--- src/rtl/booth_r4_pp_accumulator.sv ---
// Iterative accumulator for the 17-term radix-4 Booth partial-product stream of a 32x32 multiply.
// Optional sequence checking (pp_last vs. index, seq_err output) is enabled by BOOTH_ACC_SEQCHK_EN.
module booth_r4_pp_accumulator (
  input  logic        clk,
  input  logic        rst_n,
  input  logic        flush,
  input  logic        pp_valid,
  output logic        pp_ready,
  input  logic [33:0] pp_data,
  input  logic        pp_last,
  output logic        res_valid,
  input  logic        res_ready,
  output logic [63:0] product
`ifdef BOOTH_ACC_SEQCHK_EN
  ,
  output logic        seq_err
`endif
);

  typedef enum logic [1:0] {
    S_IDLE = 2'd0,
    S_ACC  = 2'd1,
    S_DONE = 2'd2
  } state_t;

  state_t      r_state;
  logic [4:0]  r_idx;
  logic [63:0] r_acc;
  logic        r_pp_ready;
  logic        r_res_valid;

  logic        w_accept;
  logic        w_is_last_idx;
  logic        w_done;
  logic [63:0] w_term;
  logic [63:0] w_acc_base;

  // Weight of partial product idx: digit terms are signed and shifted by 2*idx,
  // the index-16 correction is an unsigned 32-bit value placed at bit 32.
  function automatic logic [63:0] term_f(input logic [4:0] idx, input logic [33:0] d);
    logic [63:0] v;
    if (idx == 5'd16) begin
      v = {d[31:0], 32'd0};
    end else begin
      v = {{30{d[33]}}, d} << {idx[3:0], 1'b0};
    end
    return v;
  endfunction

  assign w_accept      = pp_valid & r_pp_ready;
  assign w_is_last_idx = (r_idx == 5'd16);
  assign w_term        = term_f(r_idx, pp_data);
  assign w_acc_base    = (r_state == S_ACC) ? r_acc : 64'd0;

`ifdef BOOTH_ACC_SEQCHK_EN
  logic r_seq_err;
  logic w_seq_bad;

  assign w_done    = w_is_last_idx | pp_last;
  assign w_seq_bad = pp_last ^ w_is_last_idx;
  assign seq_err   = r_seq_err;

  // Sticky sequence-error flag, cleared only by reset or flush.
  always_ff @(posedge clk or negedge rst_n) begin
    if (!rst_n) begin
      r_seq_err <= 1'b0;
    end else if (flush) begin
      r_seq_err <= 1'b0;
    end else if (w_accept && w_seq_bad) begin
      r_seq_err <= 1'b1;
    end else begin
      r_seq_err <= r_seq_err;
    end
  end
`else
  logic w_unused_pp_last;

  assign w_done           = w_is_last_idx;
  assign w_unused_pp_last = pp_last;
`endif

  // Control FSM, beat counter and accumulator with registered handshake outputs.
  always_ff @(posedge clk or negedge rst_n) begin
    if (!rst_n) begin
      r_state     <= S_IDLE;
      r_idx       <= 5'd0;
      r_acc       <= 64'd0;
      r_pp_ready  <= 1'b1;
      r_res_valid <= 1'b0;
    end else if (flush) begin
      r_state     <= S_IDLE;
      r_idx       <= 5'd0;
      r_acc       <= 64'd0;
      r_pp_ready  <= 1'b1;
      r_res_valid <= 1'b0;
    end else begin
      case (r_state)
        S_IDLE, S_ACC: begin
          if (w_accept) begin
            r_acc <= w_acc_base + w_term;
            r_idx <= r_idx + 5'd1;
            if (w_done) begin
              r_state     <= S_DONE;
              r_pp_ready  <= 1'b0;
              r_res_valid <= 1'b1;
            end else begin
              r_state <= S_ACC;
            end
          end
        end
        S_DONE: begin
          if (res_ready) begin
            r_state     <= S_IDLE;
            r_idx       <= 5'd0;
            r_pp_ready  <= 1'b1;
            r_res_valid <= 1'b0;
          end
        end
        default: begin
          r_state     <= S_IDLE;
          r_idx       <= 5'd0;
          r_acc       <= 64'd0;
          r_pp_ready  <= 1'b1;
          r_res_valid <= 1'b0;
        end
      endcase
    end
  end

  assign pp_ready  = r_pp_ready;
  assign res_valid = r_res_valid;
  assign product   = r_acc;

endmodule

--- config.mk ---
export PLATFORM = ihp-sg13g2
export DESIGN_NAME = booth_r4_pp_accumulator
export DESIGN_NICKNAME = d
export VERILOG_FILES = /design/src/rtl/booth_r4_pp_accumulator.sv
export SDC_FILE = /design/constraint.sdc
export NUM_CORES = 1
export LEC_CHECK = 0
export ABC_AREA = 1
export BUFFER_PORTS_ARGS = -buffer_cell sg13g2_buf_2
export CORE_MARGIN = 20
export CORE_UTILIZATION = 65
export CTS_BUF_LIST = sg13g2_buf_16
export CTS_CLUSTER_SIZE = 7
export DETAILED_ROUTE_END_ITERATION = 8
export PLACE_DENSITY = 0.88
export SETUP_SLACK_MARGIN = 0.5
export SLEW_MARGIN = 20
export SYNTH_ARGS = -nofsm -noshare
export SYNTH_HDL_FRONTEND = slang
export SYNTH_SLANG_ARGS = --single-unit
export TNS_END_PERCENT = 100
--- constraint.sdc ---
create_clock -name clk -period 9.85 [get_ports clk]
set_clock_uncertainty 0.2 [all_clocks]
set_input_delay 0.4925 -clock clk [delete_from_list [all_inputs] [get_ports clk]]
set_output_delay 0.4925 -clock clk [all_outputs]
set_load 0.02 [all_outputs]
**Word-level counts from Yosys, hierarchy flattened**

Index checks and enable logic that the tools add are counted.

- Register bits after elaboration: 73
- Bits in latches: 0
- Bits in writable memories: 0
- ROM bits: 0
- Word-level logic and storage cells: 45
- Memories: 0

- Add/sub/neg operators: 2
- Multipliers: 0
- Div/mod/pow operators: 0
- $lt $le $gt $ge: 0
- Equality and inequality tests: 7
- Shift-type cells: 1
- Muxes and demuxes: 24
- Bitwise logic cells: 1
- Reductions and logical operators: 5

Operator list:

| operator | count |
|---|---|
| $mux W64 | 4 |
| $pmux W64 S2 | 1 |
| $add A64 B64 Y64 | 1 |
| $shl A64 B5 Y64 | 1 |
| $mux W5 | 3 |
| $pmux W5 S2 | 1 |
| $ne A3 B3 Y1 const B | 3 |
| $mux W1 | 8 |
| $mux W2 | 4 |
| $add A5 B1 Y5 const B | 1 |
| $eq A5 B5 Y1 const B | 1 |
| $pmux W1 S2 | 2 |
| $pmux W2 S2 | 1 |
| $reduce_and A2 Y1 | 2 |
| $reduce_and A3 Y1 | 1 |
| $eq A2 B1 Y1 const B | 1 |
| $eq A2 B2 Y1 const B | 1 |
| $logic_not A2 Y1 | 1 |
| $ne A2 B2 Y1 const B | 1 |
| $reduce_or A2 Y1 | 1 |
| $and A1 B1 Y1 | 1 |

**Depth between registers and ports, before layout**

Gate-level depths: netlist of the first run.

- Depth after elaboration: 6
- Depth in mapped cells: 61
- Gate-level depth less buffers: 59

**Worst setup path before layout of the first run**

No wires, ideal clock.

- Kind: flip-flop to flip-flop
- Start point: register r_idx[2]
- End point: register r_acc[62] (netlist: product[62])
- Setup time: 0.119 ns
- Data arrival time: 3.570 ns
- Data required time: 9.531 ns
- Setup slack: 5.961 ns
- Cell stages (with the launch flop): 61
- Period minus slack after synthesis: 3.889 ns
- Cell sequence: dfrbpq_1 inv_16 nand2_2 nor2b_2 buf_8 nor2b_2 nand3_1 o21ai_1 nand2_2 nand2_2 nand2_2 nand2_2 nand2_2 nand2_2 nand2_2 nand2_2 nand3_1 nand2_2 [25 not listed] nand2_2 nand2_1 nand2_2 nand2_2 nand2_2 nand2_1 nand2_2 nand2_2 nand2_2 nand2_2 nand2_1 nand2_2 nand2_2 nand2_2 nand2_1 nand2_2 nand3_1 nand2_2

- Longest elaborated chain between the ends: 6
- Elaborated cells on any way between the ends: 7

RTL lines:

| what | RTL line | source |
|---|---|---|
| start: declaration | 27 | `logic [4:0] r_idx;` |
| start signal: assignment | 101 | `r_idx <= r_idx + 5'd1;` |
| $shl A64 B5 Y64 or $eq A5 B5 Y1 (tied branches) | 45, 42 |  |
| $mux W64 * | 42 | `if (idx == 5'd16) begin` |
| $add A64 B64 Y64 * | 100 | `r_acc <= w_acc_base + w_term;` |
| $mux W64 * | 99 | `if (w_accept) begin` |
| $pmux W64 S2 * | 97 | `case (r_state)` |
| $mux W64 * | 90 | `end else if (flush) begin` |
| end signal: assignment | 100 |  |
| end: declaration | 28 | `logic [63:0] r_acc;` |

Every way passes the cells marked *; elsewhere a longest branch is shown, timed or not. The select of a mux whose other input is x is not followed.
A chain may end at the register's enable or synchronous reset.

**Worst setup path in the final report of the first run**

- Start point: register r_idx[3]
- End point: register r_acc[62] (netlist: product[62])

The elaborated chain is that of the path after synthesis.

==> reports/qor.csv, run 1 <==
metric,value,unit
outcome,finished with violations,
failing checks,max-fanout violations,
HP Class,reg2reg,
Critical R2R Capture,product[62]$_DFFE_PN0P_,
synthesis-stage register bit count,73,
syn_area_per_cell,11.0,um2
power density over the cells,123,mW/mm2
worst-skew pair later-pin latency,0.23,ns
Final GP Congestion,0.574,
"Largest stage delay, worst path",0.21,ns
Routed WL,33900,um
CTS clock-pin slew for the worst setup and hold paths,0.02,ns
RSZ-0062 raised after global routing,false,
Metal4 WL,2670,um
H-tree depth,4,
Worst VDD drop,7.56,mV
min Tclk post-route,4.62,ns
multi-input logic area,0.00959,mm2
Ports,106,
hold buffer count at cts,0,
CP top delay family,simple AND/OR/NAND/NOR gates,
"Req. time, crit path",9.75,ns
"leading cell types in the layout, fill and taps excluded","o21ai_1, nand2_1, inv_1",
Post-Syn Nets,1383,
cells after synthesis,1343,
Yosys Warn Count,1,
"non-filler cells, final",1502,
max-fanout violation count,1,
crit path DAT,4.52,ns
CTS root buffer,buf_16,
vias post-DR,9174,
clock tree buffer depth,2,
chip height,191,um
CP Max Fanout,8,
DR vias/cell,6.11,
Final Hold Viols,0,
Layout Nets,1537,
sequential element share of the synthesized area,24.2,%
"most common cell after layout, fill and taps aside",o21ai_1,
area grow syn2layout,11.6,%
Fmax,216,MHz
Register Area,0.00358,mm2
GRT Util Overall,12.3,%
post-cts repair resize count,0,
Hold Path Depth,2,
Synth cell types,33,
R2R depth,59,
GRT overflow,0,
chip width,191,um
initial antenna violation count,0,
Startpoint Class,flop,
DRT Metal2 WL,16500,um
Worst setup EP type,flop,
drt wl/cell,22.6,um
first-pass GRT wire length,52900,um
first drt pass iteration count,4,
LEAKAGE,0.446,uW
HP Start,product[39]$_DFFE_PN0P_,
Setup Buffers After CTS,0,
Post-DRT Antenna Nets,0,
Final Max Slew Viols,0,
largest net degree at the start of global routing,17,
number of global-route vias before repair,8747,
max_cap viols,0,
share of post-route cells with drive strength above 1,14.4,%
Synth Cell Area,0.0148,mm2
num tapcells,0,
crit path kind,reg2reg,
CP dominant cell by count,nand2_2,
DPL Wire Length,28000,um
worst reg2reg startpoint,r_idx[3]$_DFFE_PN0P_,
Slew HR,87.1,%
Initial Util,66.8,%
CTS tree,built,
WHS Endpoint,product[39]$_DFFE_PN0P_,
r2r setup slk,5.23,ns
final setup violation count,0,
Worst Max-Slew Pin Slew,0.323,ns
total die area,0.0364,mm2
clock sinks,73,
Diodes inserted,0,
slowest stage cell on the critical path,nor2b_2,
final worst path period share,46.9,%
detailed-route DRC error count,0,
Num CTS Buffers,17,
WL Metal3,14700,um
Core ar.,0.0221,mm2
Filler Cells Inserted,1144,
Rows,39,
drt initial violations,700,
"Buf+Inv Stages, Crit Path",3,
placed insts,1478,
port buffer count,104,
Levels on crit path,59,
Final TNS setup,0,ns
top_reg_cell synth,dfrbpq_1,
[through the flow]
| stage | utilization (%) | area (um2) | total power [uW] | setup slack [ns] | hold slack [ns] |
|---|---|---|---|---|---|
| after CTS | 74.5 | 16500 | 2030 | 5.28 | 0.101 |
| final | 74.5 | 16500 | 2040 | 5.23 | 0.0975 |
| after detailed placement | 70.9 | 15700 | 1660 | 5.34 | 0.0932 |
| after global routing | 74.5 | 16500 | 2170 | 4.84 | 0.113 |
| after floorplan | - | 14800 | 1400 | 5.96 | 0.0770 |
| after global placement | 70.9 | 15700 | 1620 | 5.49 | 0.0884 |
[sequential cells by signal, indices dropped and copies added, names as in the netlist]
signal     count
r_state        2
r_idx          5
res_valid      1
product       64
pp_ready       1
[how the worst max path moves through the flow]
stage | from | to
2_1_floorplan | r_idx[2]$_DFFE_PN0P_ | product[62]$_DFFE_PN0P_
3_3_place_gp | pp_data[1] | product[62]$_DFFE_PN0P_
3_5_place_dp | pp_data[1] | product[62]$_DFFE_PN0P_
4_1_cts | r_idx[3]$_DFFE_PN0P_ | product[62]$_DFFE_PN0P_
5_1_grt | r_idx[3]$_DFFE_PN0P_ | product[62]$_DFFE_PN0P_
6_report | r_idx[3]$_DFFE_PN0P_ | product[62]$_DFFE_PN0P_
[worst min-delay path, delay by kind of cell (launching register included)]
family,cells,cell delay [ns]
simple gates,1,0.04
compound gates,1,0.04
flops,1,0.18
[cells by family (layout without fill, tap and decap cells)]
logic type	after synthesis	in the layout	share of synthesized area [%]
buffers and inverters	225	384	11.0
AO/OA/AOI/OAI	356	356	23.0
flip-flops	73	73	24.2
AND/OR/NAND/NOR	643	643	37.0
XOR/XNOR	33	33	3.24
multiplexers	13	13	1.59
[per-layer routing]
metal   track usage, %  part of all wire, %
Metal2            30.4                   49
Metal4           0.764                  7.9
Metal5               0                 0.16
Metal3            19.3                   43
[synth_stat cells (5+ instances only)]
master / instances / area (um2)
and2_1: 18 / 163
buf_1: 42 / 305
nand2_2: 82 / 893
dfrbpq_1: 73 / 3580
nor2b_1: 52 / 472
nand2_1: 186 / 1350
nand3b_1: 5 / 63.5
nand2b_1: 70 / 635
inv_1: 164 / 893
a21o_1: 26 / 330
nand3_1: 66 / 599
o21ai_1: 204 / 1850
mux2_1: 13 / 236
buf_8: 13 / 307
a221oi_1: 10 / 145
xor2_1: 14 / 203
a21oi_1: 110 / 998
nor2_2: 5 / 54.4
xnor2_1: 19 / 276
nor2_1: 122 / 885
nor3_1: 28 / 254
[cell type report]
cell class,instances,area share (%)
sequential,73,21.7
timing repair buffer,194,9.67
inverter,166,5.68
clock inverter,7,0.231
clock buffer,17,4.67
multi-input combinational,1045,58.1
[report_power, final]
group,internal (uW),total (uW),switching (uW)
Clock,251,357,106
Sequential,540,590,50.5
Combinational,409,1090,682
Total,1200,2040,838
Note: power is estimated with default switching activity, not from simulation.
==> run 2, diff against run 1 <==
--- a/config.mk
+++ b/config.mk
@@ -5,14 +5,14 @@
 export SDC_FILE = /design/constraint.sdc
 export NUM_CORES = 1
 export LEC_CHECK = 0
-export ABC_AREA = 1
+export ABC_AREA = 0
 export BUFFER_PORTS_ARGS = -buffer_cell sg13g2_buf_2
 export CORE_MARGIN = 20
-export CORE_UTILIZATION = 65
+export CORE_UTILIZATION = 64
 export CTS_BUF_LIST = sg13g2_buf_16
 export CTS_CLUSTER_SIZE = 7
 export DETAILED_ROUTE_END_ITERATION = 8
-export PLACE_DENSITY = 0.88
+export PLACE_DENSITY = 0.84
 export SETUP_SLACK_MARGIN = 0.5
 export SLEW_MARGIN = 20
 export SYNTH_ARGS = -nofsm -noshare
==> constraint.sdc (replaced) <==
create_clock -name clk -period 4.8 [get_ports clk]
set_clock_uncertainty 0.2 [all_clocks]
set_input_delay 0.24 -clock clk [delete_from_list [all_inputs] [get_ports clk]]
set_output_delay 0.24 -clock clk [all_outputs]
set_load 0.02 [all_outputs]
==> run 2 against run 1 <==
Compared with the run above:
- the flow still finishes with violations (max-fanout violations)
- first-iteration DRC count rose by 76%
- clock power rose by 110%
- sequential power is 59% higher
- clock-buffer cell count unchanged
- global-route usage grew 2.0 points
- core utilization decreased by 6.2 points
- hold slack got worse by 0.0045 ns
- sequential share of layout area down 6.2 points
- worst setup slack worse by 4.6 ns
- fmax rose by 10%
- critical path type unchanged
- largest cell class unchanged
==> reports/qor.csv, run 2 <==
metric,value,unit
Min Hold Slack,0.0930,ns
"Req. time, crit path",4.70,ns
vias post-DR,14300,
first drt pass iteration count,5,
outcome,finished with violations,
Final Max Slew Viols,0,
HP Class,reg2reg,
synth top area cells,"dfrbpq_1, o21ai_1, a21oi_1, nand2_1, mux4_1",
"Largest stage delay, worst path",0.24,ns
failing checks,max-fanout violations,
Num CTS Buffers,17,
area grow syn2layout,3.35,%
drt initial violations,1233,
top post-synthesis cells by count,"o21ai_1, nand2_1, buf_1",
CTS root buffer,buf_16,
Final GP Congestion,0.605,
Post-Syn Nets,1941,
share of post-route cells with drive strength above 1,9.96,%
final setup violation count,0,
Worst Max-Slew Pin Slew,0.609,ns
CTS tree,built,
clock sinks,73,
min Tclk post-route,4.19,ns
Filler Cells Inserted,1751,
Core ar.,0.0339,mm2
"leading cell types in the layout, fill and taps excluded","o21ai_1, buf_1, nand2_1",
H-tree depth,4,
LEAKAGE,0.802,uW
Synth cell types,42,
synthesis-stage register bit count,73,
initial antenna violation count,0,
Layout Nets,2012,
share of the synthesized area in the top cell type,16.0,%
num tapcells,0,
"most common cell after layout, fill and taps aside",o21ai_1,
largest net degree at the start of global routing,17,
worst-skew pair later-pin latency,0.22,ns
power density over the cells,109,mW/mm2
crit path DAT,4.09,ns
placed insts,1898,
chip height,227,um
Startpoint Class,flop,
final worst path period share,87.3,%
Fmax,239,MHz
clock tree buffer depth,2,
dominant cell type by area after synthesis,dfrbpq_1,
"non-filler cells, final",1977,
syn_area_per_cell,11.8,um2
GRT overflow,0,
Initial Util,66.1,%
number of global-route vias before repair,13100,
GRT Util Overall,14.3,%
CP Max Fanout,8,
cells after synthesis,1901,
Post-DRT Antenna Nets,0,
Final Hold Viols,0,
max_cap viols,0,
total die area,0.0516,mm2
Synth Cell Area,0.0224,mm2
detailed-route DRC error count,0,
Worst setup EP type,flop,
port buffer count,104,
first-pass GRT wire length,87400,um
Routed WL,57000,um
drt wl/cell,28.8,um
multi-input logic area,0.0155,mm2
Ports,106,
chip width,227,um
RSZ-0062 raised after global routing,true,
"Buf+Inv Stages, Crit Path",5,
sequential element share of the synthesized area,16.0,%
Rows,48,
Slew HR,75.7,%
Register Area,0.00358,mm2
slowest stage cell on the critical path,a22oi_1,
CTS clock-pin slew for the worst setup and hold paths,0.03,ns
max-fanout violation count,1,
Final TNS setup,0,ns
crit path kind,reg2reg,
flip-flop count of the largest register after layout,64,
Yosys Warn Count,1,
DR vias/cell,7.26,
CP top delay family,compound AO/OA/AOI/OAI gates,
most common cell in the netlist,o21ai_1,
Diodes inserted,0,
DPL Wire Length,44800,um
Worst VDD drop,8.06,mV
top_reg_cell synth,dfrbpq_1,
-- run 2: changes by cell type after synthesis, moves of 43 or more --
cell / change
inv_1: -52
xnor2_1: +43
buf_1: +115
a22oi_1: +96
and2_1: +81
mux2_1: +50
nand2_2: -77
buf_2: +64
-- run 2: worst paths after layout --
kind	to	slack, ns	from	depth (start not counted)
max	product[63]$_DFFE_PN0P_	0.61	r_idx[1]$_DFFE_PN0P_	27
min	res_valid$_DFFE_PN0P_	0.09	res_valid$_DFFE_PN0P_	2
min reg2reg	res_valid$_DFFE_PN0P_	0.09	res_valid$_DFFE_PN0P_	2
max reg2reg	product[63]$_DFFE_PN0P_	0.61	r_idx[1]$_DFFE_PN0P_	27
min in group asynchronous	product[50]$_DFFE_PN0P_	0.37	rst_n	2
max in group asynchronous	res_valid$_DFFE_PN0P_	3.24	rst_n	5
-- run 2: stage by stage --
stage | setup WS (ns) | utilization, % | total power, uW | area, um2
5_1_grt | 0.419 | 68.3 | 2630 | 23200
3_3_place_gp | 0.483 | 64.4 | 1690 | 21800
4_1_cts | 0.456 | 67.1 | 2490 | 22700
2_1_floorplan | 1.25 | - | 1560 | 22400
3_5_place_dp | 0.286 | 64.4 | 1720 | 21800
6_report | 0.611 | 68.3 | 2520 | 23200
-- run 2: routing by layer --
layer / up-vias / global-route usage (%) / wire [um]
Metal3: 988 / 23.1 / 25600
Metal2: 6587 / 34.2 / 24700
Metal5: - / 0 / 236
Metal4: 33 / 1.26 / 6370
Metal1: 6739 / - / -
-- run 2: where the power goes --
part,switching [uW],total (uW),internal (uW)
clock network,246,762,515
logic,498,820,321
registers,50.4,940,889
total,795,2520,1730
-- run 2: area by class of cell --
cell class                 count  area share (%)
multi-input combinational   1436            66.8
sequential                    73            15.5
timing repair buffer         329            11.5
clock buffer                  17            3.33
inverter                     115            2.73
clock inverter                 7           0.165
-- run 2: cell families after synthesis --
logic type,Yosys count,synth area share (%)
XOR/XNOR,90,5.83
AND/OR/NAND/NOR,662,25.7
buffers and inverters,392,15.3
AO/OA/AOI/OAI,589,26.8
multiplexers,95,10.4
flip-flops,73,16.0
-- run 2: what timing repair did --
item                       CTS  global route
hold endpoints to repair     3             0
gates resized for setup      0            31
pin swaps                    6            23
setup buffers               11            42
hold buffers                 2             0
setup endpoints to repair    4            15
cloned                       0             0
-- run 2: tightest hold or removal path: stages, from the launching register on --
cell and delay [ns]:
dfrbpq_1 0.18, nand3_1 0.04, o21ai_1 0.04
==> run 3, diff against run 2 <==
--- a/config.mk
+++ b/config.mk
@@ -8,11 +8,11 @@
 export ABC_AREA = 0
 export BUFFER_PORTS_ARGS = -buffer_cell sg13g2_buf_2
 export CORE_MARGIN = 20
-export CORE_UTILIZATION = 64
+export CORE_UTILIZATION = 55
 export CTS_BUF_LIST = sg13g2_buf_16
 export CTS_CLUSTER_SIZE = 7
 export DETAILED_ROUTE_END_ITERATION = 8
-export PLACE_DENSITY = 0.84
+export PLACE_DENSITY = 0.73
 export SETUP_SLACK_MARGIN = 0.5
 export SLEW_MARGIN = 20
 export SYNTH_ARGS = -nofsm -noshare
==> run 3 against run 2 <==
Compared with the run above:
- the run still ends with max-fanout violations unresolved
- combinational power is essentially flat
- critical path depth shrank 3
- global-route usage shrank 1.6 points
- worst setup slack gained 0.056 ns
- sequential power is essentially flat
- largest cell class unchanged
- clock power grew 0.9%
- hold slack lost 0.032 ns
- total power grew 0.33%
- routed wire length grew 1.8%
- sequential share of layout area is essentially flat
- non-clock buffer count shrank 2
- die area grew 13%
==> reports/qor.csv, run 3 (synthesis results as in run 2) <==
metric,value,unit
outcome,finished with violations,
failing checks,max-fanout violations,
first-pass GRT wire length,87800,um
share of post-route cells with drive strength above 1,10.7,%
"non-filler cells, final",1975,
number of global-route vias before repair,13100,
Final Hold Viols,0,
"most common cell after layout, fill and taps aside",o21ai_1,
Slew HR,74.7,%
drt wl/cell,29.4,um
Startpoint Class,flop,
Worst VDD drop,3.24,mV
flip-flop count of the largest register after layout,64,
area grow syn2layout,3.47,%
first drt pass iteration count,5,
DR vias/cell,7.11,
Num CTS Buffers,17,
Diodes inserted,0,
clock tree buffer depth,2,
Final GP Congestion,0.587,
chip width,242,um
Routed WL,58000,um
CP Max Fanout,8,
num tapcells,0,
fin util,58.5,%
largest net degree at the start of global routing,17,
placed insts,1893,
worst reg2reg startpoint,r_idx[0]$_DFFE_PN0P_,
clock sinks,73,
min Tclk post-route,4.13,ns
LEAKAGE,1.12,uW
final worst path period share,86.1,%
Post-DRT Antenna Nets,0,
Comb power frac,32.5,%
Worst setup EP type,flop,
power density over the cells,109,mW/mm2
Int Pwr,1730,uW
crit path DAT,4.03,ns
Register Area,0.00358,mm2
CTS clock-pin slew for the worst setup and hold paths,0.03,ns
final setup violation count,0,
DPL Wire Length,46000,um
r2r setup slk,0.67,ns
clock network power share,30.4,%
CTS root buffer,buf_16,
crit path kind,reg2reg,
multi-input logic area,0.0155,mm2
GRT overflow,0,
Initial Util,56.5,%
Core ar.,0.0396,mm2
"leading cell types in the layout, fill and taps excluded","o21ai_1, buf_1, nand2_1",
Net Sw Frac,31.7,%
initial antenna violation count,0,
Ports,106,
port buffer count,104,
drt initial violations,1148,
R2R depth,24,
Layout Nets,2010,
detailed-route DRC error count,0,
RSZ-0062 raised after global routing,true,
Seq pwr share,37.1,%
GRT Util Overall,12.7,%
worst-skew pair later-pin latency,0.22,ns
max-fanout violation count,1,
CTS tree,built,
H-tree depth,4,
"Req. time, crit path",4.70,ns
Sw Pwr,801,uW
max_cap viols,0,
vias post-DR,14000,
Critical R2R Capture,product[62]$_DFFE_PN0P_,
Filler Cells Inserted,2356,
HP Class,in2async,
Rows,52,
Final Max Slew Viols,0,
Final TNS setup,0,ns
total die area,0.0585,mm2
chip height,242,um
Fmax,242,MHz
Worst Max-Slew Pin Slew,0.634,ns
## run 3: timing repair
| item | in CTS | in global routing |
|---|---|---|
| cloned | 0 | 0 |
| pin swaps | 13 | 23 |
| setup buffers | 18 | 39 |
| hold buffers | 1 | 0 |
| setup endpoints to repair | 5 | 12 |
| resized for setup | 3 | 38 |
| endpoints found under the hold margin | 1 | 0 |
## run 3: routing by layer
metal	routed length [um]	part of all wire [%]	GRT usage, %	vias up
Metal1	-	-	-	6737
Metal2	26000	45	29.9	6492
Metal3	26600	46	20.9	771
Metal4	5130	8.9	0.978	43
Metal5	255	0.44	0	-
## run 3: critical path: stages, from the launching register on
cell and delay [ns]:
dfrbpq_1 0.20, buf_2 0.15, buf_2 0.17, buf_2 0.19
mux4_1 0.31, and2_1 0.10, a21o_1 0.17, mux4_1 0.26
and2_1 0.11, o21ai_1 0.08, nor2_1 0.10, a221oi_1 0.09
buf_2 0.12, o21ai_1 0.25, and4_2 0.29, o21ai_1 0.08
a221oi_1 0.23, a21oi_2 0.12, a221oi_1 0.14, nor2_2 0.10
nor2_2 0.06, o21ai_1 0.10, a21o_2 0.16, a221oi_1 0.13
o21ai_1 0.08
## run 3: worst max path at each step
stage	end	cells past startpoint	startpoint
5_1_grt	product[62]$_DFFE_PN0P_	23	r_idx[2]$_DFFE_PN0P_
6_report	product[62]$_DFFE_PN0P_	24	r_idx[0]$_DFFE_PN0P_
3_3_place_gp	product[62]$_DFFE_PN0P_	22	r_idx[0]$_DFFE_PN0P_
2_1_floorplan	product[62]$_DFFE_PN0P_	28	r_idx[1]$_DFFE_PN0P_
3_5_place_dp	product[63]$_DFFE_PN0P_	24	r_idx[1]$_DFFE_PN0P_
4_1_cts	product[62]$_DFFE_PN0P_	24	r_idx[0]$_DFFE_PN0P_
## run 3: power by group through the flow
stage	Clock, uW	Combinational [uW]	Sequential (uW)
2_1_floorplan	0	623	938
3_3_place_gp	0	758	941
3_5_place_dp	0	776	944
4_1_cts	776	787	938
5_1_grt	800	888	946
6_report	769	822	939
## run 3: layout make-up
type / count / area share [%]
Clock inverter: 7 / 0.164
Sequential cell: 73 / 15.4
Inverter: 115 / 2.73
Multi-Input combinational cell: 1436 / 66.8
Timing Repair Buffer: 327 / 11.6
Clock buffer: 17 / 3.33
## run 3: through the flow
step	total power [uW]	hold WS (ns)	cell area (um2)	setup slack (ns)
5_1_grt	2630	0.0481	23200	0.454
6_report	2530	0.0608	23200	0.667
3_3_place_gp	1700	0.0852	21800	0.435
2_1_floorplan	1560	0.0786	22400	1.25
3_5_place_dp	1720	0.0856	21800	0.341
4_1_cts	2500	0.0475	22700	0.509
